--- src/rtl/apa102_frame_rx.sv ---
// APA102 SPI frame receiver: synchronises sck/sda, hunts a 32-bit zero start frame, captures
// LED_CNT frames into a shadow buffer and commits them atomically. Optional macro: APA102_BRIGHTNESS_EN.
module apa102_frame_rx #(
    parameter int LED_CNT = 7,
    parameter int TIMEOUT = 4096
) (
    input  logic                   clk,
    input  logic                   reset,
    input  logic                   sck,
    input  logic                   sda,
    output logic [LED_CNT*32-1:0]  data_out,
    output logic                   frame_valid,
    output logic                   hdr_err,
    output logic                   busy
);
    // state    | meaning
    // HUNT     | counting consecutive zero bits looking for a start frame
    // WAIT_HDR | start frame seen, skipping extra zeros until the first frame MSB
    // DATA     | shifting LED frames into the shadow buffer
    typedef enum logic [1:0] {HUNT, WAIT_HDR, DATA} state_t;

    localparam int IDX_W = (LED_CNT > 1) ? $clog2(LED_CNT) : 1;
    localparam int TC_W  = (TIMEOUT > 2) ? $clog2(TIMEOUT) : 1;
    localparam logic [TC_W-1:0]  TC_LOAD  = TC_W'(TIMEOUT - 1);
    localparam logic [IDX_W-1:0] LAST_IDX = IDX_W'(LED_CNT - 1);

    logic r_sck_meta, r_sck_sync, r_sck_prev;
    logic r_sda_meta, r_sda_sync;

    state_t                      r_state;
    logic [5:0]                  r_zcnt;
    logic [4:0]                  r_bit_cnt;
    logic [IDX_W-1:0]            r_led_idx;
    logic [TC_W-1:0]             r_tcnt;
    logic [31:0]                 r_word;
    logic [LED_CNT-1:0][31:0]    r_shadow;
    logic [LED_CNT*32-1:0]       r_data_out;
    logic                        r_frame_valid;
    logic                        r_hdr_err;
    logic                        r_busy;

    logic        w_strobe;
    logic [31:0] w_word_next;
    logic [31:0] w_word_store;

    assign w_strobe    = r_sck_sync & ~r_sck_prev;
    assign w_word_next = {r_word[30:0], r_sda_sync};

`ifdef APA102_BRIGHTNESS_EN
    logic [5:0]  w_gain;
    logic [13:0] w_prod_b, w_prod_g, w_prod_r;

    assign w_gain   = {1'b0, w_word_next[28:24]} + 6'd1;
    assign w_prod_b = {6'b0, w_word_next[23:16]} * {8'b0, w_gain};
    assign w_prod_g = {6'b0, w_word_next[15:8]}  * {8'b0, w_gain};
    assign w_prod_r = {6'b0, w_word_next[7:0]}   * {8'b0, w_gain};
    // gain is 1..32, so >>5 of an 8-bit colour never exceeds 8 bits
    assign w_word_store = {w_word_next[31:24], 8'(w_prod_b >> 5), 8'(w_prod_g >> 5), 8'(w_prod_r >> 5)};
`else
    assign w_word_store = w_word_next;
`endif

    always_ff @(posedge clk or posedge reset) begin
        if (reset) begin
            r_sck_meta <= 1'b0;
            r_sck_sync <= 1'b0;
            r_sck_prev <= 1'b0;
            r_sda_meta <= 1'b0;
            r_sda_sync <= 1'b0;
        end else begin
            r_sck_meta <= sck;
            r_sck_sync <= r_sck_meta;
            r_sck_prev <= r_sck_sync;
            r_sda_meta <= sda;
            r_sda_sync <= r_sda_meta;
        end
    end

    always_ff @(posedge clk or posedge reset) begin
        if (reset) begin
            r_state       <= HUNT;
            r_zcnt        <= '0;
            r_bit_cnt     <= '0;
            r_led_idx     <= '0;
            r_tcnt        <= '0;
            r_word        <= '0;
            r_shadow      <= '0;
            r_data_out    <= '0;
            r_frame_valid <= 1'b0;
            r_hdr_err     <= 1'b0;
            r_busy        <= 1'b0;
        end else begin
            r_frame_valid <= 1'b0;
            r_hdr_err     <= 1'b0;
            case (r_state)
                HUNT: begin
                    if (w_strobe) begin
                        if (r_sda_sync) begin
                            r_zcnt <= '0;
                        end else begin
                            r_zcnt <= (r_zcnt == 6'd32) ? r_zcnt : r_zcnt + 6'd1;
                            if (r_zcnt == 6'd31) begin
                                r_state <= WAIT_HDR;
                                r_busy  <= 1'b1;
                                r_tcnt  <= TC_LOAD;
                            end
                        end
                    end
                end
                WAIT_HDR: begin
                    if (w_strobe) begin
                        r_tcnt <= TC_LOAD;
                        if (r_sda_sync) begin
                            r_state   <= DATA;
                            r_word    <= 32'd1;
                            r_bit_cnt <= 5'd1;
                            r_led_idx <= '0;
                        end
                    end else if (r_tcnt == '0) begin
                        r_state  <= HUNT;
                        r_busy   <= 1'b0;
                        r_zcnt   <= '0;
                        r_shadow <= '0;
                    end else begin
                        r_tcnt <= r_tcnt - TC_W'(1);
                    end
                end
                DATA: begin
                    if (w_strobe) begin
                        r_tcnt <= TC_LOAD;
                        r_word <= w_word_next;
                        if (r_bit_cnt == 5'd31) begin
                            if (w_word_next[31:29] != 3'b111) begin
                                r_hdr_err <= 1'b1;
                                r_shadow  <= '0;
                                r_zcnt    <= '0;
                                r_state   <= HUNT;
                                r_busy    <= 1'b0;
                            end else begin
                                r_shadow[r_led_idx] <= w_word_store;
                                if (r_led_idx == LAST_IDX) begin
                                    // LED0 lands in the most significant word
                                    for (int i = 0; i < LED_CNT - 1; i++)
                                        r_data_out[(LED_CNT-1-i)*32 +: 32] <= r_shadow[i];
                                    r_data_out[31:0] <= w_word_store;
                                    r_frame_valid    <= 1'b1;
                                    r_zcnt           <= '0;
                                    r_state          <= HUNT;
                                    r_busy           <= 1'b0;
                                end else begin
                                    r_led_idx <= r_led_idx + IDX_W'(1);
                                    r_bit_cnt <= '0;
                                end
                            end
                        end else begin
                            r_bit_cnt <= r_bit_cnt + 5'd1;
                        end
                    end else if (r_tcnt == '0) begin
                        r_state  <= HUNT;
                        r_busy   <= 1'b0;
                        r_zcnt   <= '0;
                        r_shadow <= '0;
                    end else begin
                        r_tcnt <= r_tcnt - TC_W'(1);
                    end
                end
                default: begin
                    r_state <= HUNT;
                    r_busy  <= 1'b0;
                end
            endcase
        end
    end

    assign data_out    = r_data_out;
    assign frame_valid = r_frame_valid;
    assign hdr_err     = r_hdr_err;
    assign busy        = r_busy;
endmodule

--- config.mk ---
export PLATFORM = ihp-sg13g2
export DESIGN_NAME = apa102_frame_rx
export DESIGN_NICKNAME = d
export VERILOG_FILES = /design/src/rtl/apa102_frame_rx.sv
export SDC_FILE = /design/constraint.sdc
export NUM_CORES = 1
export LEC_CHECK = 0
export BUFFER_PORTS_ARGS = -buffer_cell sg13g2_buf_2
export CAP_MARGIN = 10
export CORE_MARGIN = 35
export CORE_UTILIZATION = 45
export CTS_BUF_LIST = sg13g2_buf_2
export DETAILED_ROUTE_END_ITERATION = 8
export PLACE_DENSITY = 0.66
export SETUP_SLACK_MARGIN = 0.15
export SLEW_MARGIN = 20
export SYNTH_ARGS = -nofsm -noshare
export SYNTH_HDL_FRONTEND = slang
export SYNTH_SLANG_ARGS = --single-unit
--- constraint.sdc ---
create_clock -name clk -period 12.8 [get_ports clk]
set_clock_uncertainty 0.1 [all_clocks]
set_input_delay 0 -clock clk [delete_from_list [all_inputs] [get_ports clk]]
set_output_delay 0 -clock clk [all_outputs]
set_load 0.05 [all_outputs]
==> flow_summary.ini, run 1 <==
[run_status]
status = finished with violations
violations = fanout limit

[drt]
dr.pass1.iters = 5
vias_per_cell = 6.11
post-route-drc-count = 0
post_drt_wl_per_cell_microns = 36.6
drt_wl_total_microns = 74100
ant_nets = 0
vias = 12400
drtIter0Drc = 393

[die]
dieArea_sq_um = 126000
fp.dieH_microns = 355
taps = 0
pin_count = 231
initial_core_util_pct = 45.9
core_sq_um = 79600
chipWidth_microns = 355
fp-row-count = 74

[pwr]
power_mw = 2.63
power_density_nw_per_um2 = 66.3
p_leak_nw = 2700
ir_worst_vdd_mv = 0.927

[sta]
fin_crit_ps = 3330
tightest_slew_ps = 644
drv_fanout = 1
rsz0062_at_grt = false
finalCritPeriodShare_pct = 26.0
maxSlewViolCount = 0
fmax_mhz = 301
slew_headroom_pct = 74.3
setup_viol = 0
tns_ps = 0
hold_viol = 0

[cts]
clock_latency_ps = 560
cts_sinks = 483
cts.path.max_buffers = 3
cts-resized-gates = 0
cts_tree = built
cts_buffers = 128
ctsRootBufferMaster = buf_2
htree_levels = 4
clk_pin_slew_ps = 60

[setup_path]
required_ps = 13090
crit_chain = nor2b_1, nand4_1, nor4_2, buf_1, buf_1, buf_1, buf_1, buf_1, buf_1, mux2_1
crit_path_frequent_cell = buf_1
slowest_delay_ps = 480
worstPathArrival_ps = 3620
reg2reg_depth = 10
slowest_stage = nor4_2
setup.worst_path.class = reg -> reg
crit_buf_inv = 6
critPathMaxFanout = 8
cp_top_family = buffers and inverters
cp-end-kind = register
start_kind = register
path_depth = 10

[layout]
drive_gt1_share_pct = 19.2
fin_cells = 2024
register_area_sq_um = 23700
syn2layout_area_growth_pct = 8.50
antenna-diode-count = 0
n_fill_cell = 4357
layout.nets = 1968
multiInputGateArea_sq_um = 10400

[grt]
grt_pass1_vias = 13800
grt_max_degree = 17
grt_overflow_total = 0
antenna_found_initial = 1
track_usage_pct = 7.45
grt_pass1_wl_microns = 109000

[placed_design]
post-place-cells = 1828
port_buffers = 230
globalplace.congestion = 0.554
place.detailed.hpwl_microns = 56700

[yosys]
ys_seq_area_share_pct = 64.7
synth_most_common_cell = dfrbpq_1
yosys_warnings = 1
synth_seq_cells = 483
synthesis.instances = 1530
yosys-top-cells-area = dfrbpq_1, mux2_1, a21o_1
synth_top_area_cell = dfrbpq_1
synth_top_area_share_pct = 64.7
ys_top_cells_by_count = dfrbpq_1, mux2_1, a21o_1
synthesis.area_sq_um = 36600
synthFlopType = dfrbpq_1
ys_types = 35
synth_area_per_cell_sq_um = 23.9
syn_nets = 1534

[flow_run]
drv_cap = 0

[worst_hold_path]
min_path_type = reg -> reg
min_path_cells = 0
## power by group
| group | switching [mW] | internal (mW) | total (mW) |
|---|---|---|---|
| sequential | 0.00183 | 2.03 | 2.03 |
| combinational | 0.0230 | 0.00672 | 0.0299 |
| clock | 0.357 | 0.211 | 0.571 |
## repair_timing
item,CTS,global route
hold buffers,5,1
setup buffers,0,0
endpoints found under the hold margin,17,3
## cell usage in the layout, fill, tap and decap left out, drive strengths merged
cell type / Yosys / routed
nand2b: 22 / 22
mux2: 224 / 224
a21o: 155 / 155
xor2: 2 / 2
and3: 3 / 3
nand2: 56 / 56
or4: 2 / 2
or2: 11 / 11
a221oi: 5 / 5
and4: 5 / 5
inv: 75 / 136
nand3b: 8 / 8
nor3: 8 / 8
or3: 3 / 3
dfrbpq: 483 / 483
a22oi: 36 / 36
buf: 140 / 567
nor2b: 92 / 92
and2: 67 / 67
nand3: 7 / 7
o21ai: 73 / 73
dlygate4sd3: 0 / 6
xnor2: 2 / 2
nor4: 13 / 13
nand4: 5 / 5
a21oi: 19 / 19
nor2: 14 / 14
## state kept, by name, summed over array words and instances, names as in the netlist, 2 cells and up
register	count
r_word	31
r_state	2
data_out	224
r_bit_cnt	5
r_tcnt	12
r_shadow	192
r_led_idx	3
r_zcnt	6
## metrics by stage
stage	hold WS, ps	area, sq um	util (%)	setup slack (ps)
6_report	103	39700	49.8	9470
3_5_place_dp	-4.28	38100	47.8	9510
5_1_grt	55.6	39700	49.8	9170
4_1_cts	5.36	39700	49.8	9460
3_3_place_gp	-5.25	38100	47.8	9670
2_1_floorplan	-67.8	36600	-	4380
## layer usage
layer   vias to the layer above  wire length [microns]  global-route usage, %
Metal1                     6462                      -                      -
Metal2                     5830                  34000                   15.3
Metal3                       81                  39700                   14.4
Metal4                        2                    453                      0
Metal5                        -                     14                      0
## cell families after synthesis
logic type | share of synthesized area [%]
xor+xnor | 0.159
flops | 64.7
mux | 11.1
simple gates | 8.26
buf+inv | 6.85
compound gates | 8.93
## final timing paths
kind	from	to	slack (ps)
setup / recovery	r_sck_sync	data_out[140]	9470
hold / removal	r_sda_meta	r_sda_sync	100
setup reg to reg	r_sck_sync	data_out[140]	9470
hold reg to reg	r_sda_meta	r_sda_sync	100
max in group asynchronous	reset	data_out[77]	10380
min in group asynchronous	reset	data_out[162]	420
## area by class of cell
cell class              instances  area share, %
clock buffers                 129           2.95
clock inverters                61          0.855
inverters                      75           1.03
multi-input cells             832           26.2
flip-flops and latches        483           59.6
repair buffers                444           9.31
No activity file was read; power rests on OpenSTA's default activity.
==> run 2: changes to the inputs <==
- PLACE_DENSITY: 0.66 -> 0.69
- clock period: 12.8 -> 2.9 ns (I/O delays scaled with it)
==> flow_summary.ini, run 2 (synthesis gave the netlist of run 1 again) <==
[grt]
grt_overflow_total = 0
gr-max-usage-layer = Metal2
use_metal2_pct = 15.3
grt_max_degree = 17
antenna_found_initial = 1
use_metal4_pct = 0.0395
use_metal3_pct = 14.8
grt_pass1_vias = 13800
track_usage_pct = 7.56
grt_pass1_wl_microns = 109000

[sta]
rsz0062_at_grt = false
setup_slack_ps = 621
setup_viol = 0
drv_fanout = 1
tightest_slew_ps = 607
whs_ps = 107
fin_crit_ps = 2280
maxSlewViolCount = 0
hold_viol = 0
tns_ps = 0
fmax_mhz = 439
finalCritPeriodShare_pct = 78.6
slew_headroom_pct = 75.8

[die]
core_sq_um = 79600
dieArea_sq_um = 126000
taps = 0
fp-row-count = 74
pin_count = 231
fp.dieH_microns = 355
initial_core_util_pct = 45.9
chipWidth_microns = 355

[cts]
clock_latency_ps = 600
cts-resized-gates = 0
cts_buffers = 129
clk_pin_slew_ps = 60
ctsRootBufferMaster = buf_2
htree_levels = 4
cts.path.max_buffers = 3
cts_sinks = 483
cts_setup_buffers = 0
cts_tree = built

[placed_design]
dpl_worst_slack_ps = 679
post-place-cells = 1844
globalplace.congestion = 0.552
port_buffers = 230
place.detailed.hpwl_microns = 57400
dpl_cell_area_sq_um = 38200

[layout]
multiInputGateArea_sq_um = 10400
drive_gt1_share_pct = 20.1
layout.nets = 1984
syn2layout_area_growth_pct = 9.04
final_common_cell = dfrbpq_1
final_cell_mix = dfrbpq_1, buf_2, mux2_1
antenna-diode-count = 0
largest_reg_flops = 224
n_fill_cell = 4337
final_util_pct = 50.1
design_area_sq_um = 39900
register_area_sq_um = 23700
fin_cells = 2046

[drt]
dr.pass1.iters = 4
vias_per_cell = 6.13
vias = 12500
drtIter0Drc = 437
post_drt_wl_per_cell_microns = 36.5
ant_nets = 0
post-route-drc-count = 0
drt_wl_total_microns = 74700

[setup_path]
setup.worst_path.class = reg -> reg
required_ps = 3260
rrSetupSlack_ps = 620
worstPathArrival_ps = 2640
reg2reg_to = r_shadow[103]
cp-end-kind = register
critPathLaunch = r_tcnt[0]
critPathMaxFanout = 8
reg2reg_depth = 7
worstReg2RegStart = r_tcnt[0]
start_kind = register
worstSetupEndpoint = r_shadow[103]

[worst_hold_path]
min_path_type = in -> async

[run_status]
status = finished with violations
violations = fanout limit

[pwr]
power_mw = 11.7
p_leak_nw = 2700
power_density_nw_per_um2 = 293
ir_worst_vdd_mv = 5.08

[flow_run]
drv_cap = 0
run 2: final cells by class:
cell class,instances,share of cell area [%]
Multi-Input combinational cell,832,26.1
Inverter,75,1.04
Sequential cell,483,59.3
Timing Repair Buffer,459,9.59
Clock buffer,129,2.93
Clock inverter,68,1.01
run 2: repair_timing:
item / CTS / global route
hold buffers: 5 / 0
endpoints found under the setup margin: 0 / 0
endpoints found under the hold margin: 112 / 0
run 2: where the power goes:
part	internal (mW)	total, mW	switching [mW]
clock	0.952	2.58	1.63
sequential	8.95	8.96	0.00817
combinational	0.0305	0.134	0.104
run 2: routing by layer:
metal   share of wire [%]  wire length (microns)  vias up
Metal5              0.019                     14        -
Metal4                1.1                    790        2
Metal3                 54                  40600      154
Metal2                 45                  33400     5882
Metal1                  -                      -     6502
run 2: how the worst min path moves through the flow:
stage	startpoint	to	cells past startpoint
after floorplan	sck	r_sck_meta	0
after global placement	sda	r_sda_meta	1
after detailed placement	sck	r_sck_meta	1
after CTS	reset	data_out[129]	4
after global routing	sda	r_sda_meta	3
final	reset	data_out[132]	4
run 2: critical path, cell delays in order (launching register included):
cell and delay [ps]:
dfrbpq_1 230, nor4_2 270, nand4_1 370, a221oi_1 550
buf_2 250, buf_1 180, nor2b_1 70, a21o_1 110
==> run 3: changes to the inputs <==
- PLACE_DENSITY: 0.69 -> 0.66
- clock period: 2.9 -> 2.2 ns (I/O delays scaled with it)
==> flow_summary.ini, run 3 (synthesis gave the netlist of run 1 again) <==
[sta]
fin_crit_ps = 1850
rsz0062_at_grt = false
hold_viol = 0
fmax_mhz = 540
maxSlewViolCount = 0
setup_viol = 0
finalCritPeriodShare_pct = 84.2
slew_headroom_pct = 80.6
drv_fanout = 1
tns_ps = 0
tightest_slew_ps = 486

[die]
fp.dieH_microns = 355
fp-row-count = 74
taps = 0
dieArea_sq_um = 126000
core_sq_um = 79600
chipWidth_microns = 355
initial_core_util_pct = 45.9
pin_count = 231

[pwr]
power_mw = 15.3
power_density_nw_per_um2 = 381
p_leak_nw = 2680
ir_worst_vdd_mv = 3.68

[layout]
antenna-diode-count = 0
drive_gt1_share_pct = 21.5
layout.nets = 2012
syn2layout_area_growth_pct = 9.98
final_common_cell = dfrbpq_1
design_area_sq_um = 40200
largest_reg_flops = 224
final_cell_mix = dfrbpq_1, buf_2, mux2_1
fin_cells = 2061

[grt]
track_usage_pct = 7.59
grt_pass1_vias = 14000
grt_pass1_wl_microns = 110000
grt_overflow_total = 0
antenna_found_initial = 1
grt_max_degree = 17

[cts]
clk_pin_slew_ps = 60
cts_buffers = 129
clock_latency_ps = 560
htree_levels = 4
ctsRootBufferMaster = buf_2
cts.path.max_buffers = 3
cts_sinks = 483
cts_tree = built

[drt]
vias = 12600
post-route-drc-count = 0
drt_wl_total_microns = 75100
ant_nets = 0
vias_per_cell = 6.12
dr.pass1.iters = 5
drtIter0Drc = 551
post_drt_wl_per_cell_microns = 36.5

[setup_path]
reg2reg_depth = 8
path_depth = 8
crit_chain = nor2b_1, buf_1, buf_1, nand4_1, a221oi_1, buf_1, o21ai_1, o21ai_1
setup.worst_path.class = reg -> reg
slowest_delay_ps = 440
start_kind = register
worstSetupEndpoint = r_tcnt[2]
crit_buf_inv = 3
rrSetupSlack_ps = 350
cp-end-kind = register
critPathLaunch = r_sck_sync
cp_top_family = compound AO/OA/AOI/OAI gates
worstPathArrival_ps = 2160
crit_path_frequent_cell = buf_1
reg2reg_to = r_tcnt[2]
critPathMaxFanout = 8
slowest_stage = a221oi_1
required_ps = 2510
worstReg2RegStart = r_sck_sync

[worst_hold_path]
min_path_type = reg -> reg
min-delay-start = r_sda_meta

[placed_design]
place.detailed.hpwl_microns = 57500
port_buffers = 230
globalplace.congestion = 0.549
dpl_cell_area_sq_um = 38600
post-place-cells = 1869

[run_status]
status = finished with violations
violations = fanout limit

[flow_run]
drv_cap = 0
run 3: cell types whose count changed in the layout (fill, tap and decap cells not counted), sizes merged:
| cell | before | now |
|---|---|---|
| buf | 583 | 610 |
| inv | 143 | 130 |
| dlygate4sd3 | 5 | 6 |
run 3: worst min-delay path by stage:
stage                  to  depth (start not counted)
2_1_floorplan  r_sck_meta                          0
3_3_place_gp   r_sck_meta                          1
3_5_place_dp   r_sck_meta                          1
4_1_cts        r_sda_sync                          0
5_1_grt        r_sda_meta                          3
6_report       r_sda_sync                          0
run 3: timing repair:
item,4_1_cts,5_1_grt
endpoints found under the hold margin,121,0
setup buffers,0,2
resized for setup,0,2
setup endpoints to repair,0,68
hold buffers,6,0
run 3: final cells by class:
class | instances | area, sq um
clock buffer | 129 | 1170
clock inverter | 55 | 314
inverter | 75 | 421
fill | 4347 | 39400
multi-input combinational | 832 | 10400
sequential | 483 | 23700
timing repair buffer | 487 | 4240
run 3: worst reg2reg max path, stage by stage (launching register included):
cell	delay, ps
dfrbpq_1	200
nor2b_1	130
buf_1	130
buf_1	180
nand4_1	140
a221oi_1	440
buf_1	210
o21ai_1	70
o21ai_1	110
run 3: power breakdown:
| part | internal [mW] | switching, mW |
|---|---|---|
| sequential | 11.8 | 0.00980 |
| clock | 1.22 | 2.12 |
| combinational | 0.0453 | 0.140 |
run 3: per-stage QoR:
stage	utilization, %	hold WS, ps	setup WS, ps
3_3_place_gp	48.5	-6.33	367
6_report	50.5	101	347
5_1_grt	50.5	51.6	151
3_5_place_dp	48.5	-4.16	277
2_1_floorplan	-	-67.8	730
4_1_cts	50.5	104	257
run 3: routing by layer:
| layer | wire length (microns) | up-vias | global-route usage (%) | part of all wire, % |
|---|---|---|---|---|
| Metal5 | 14 | - | 0 | 0.019 |
| Metal4 | 936 | 2 | 0.0231 | 1.2 |
| Metal3 | 40600 | 135 | 14.9 | 54 |
| Metal2 | 33500 | 5909 | 15.4 | 45 |
| Metal1 | - | 6560 | - | - |
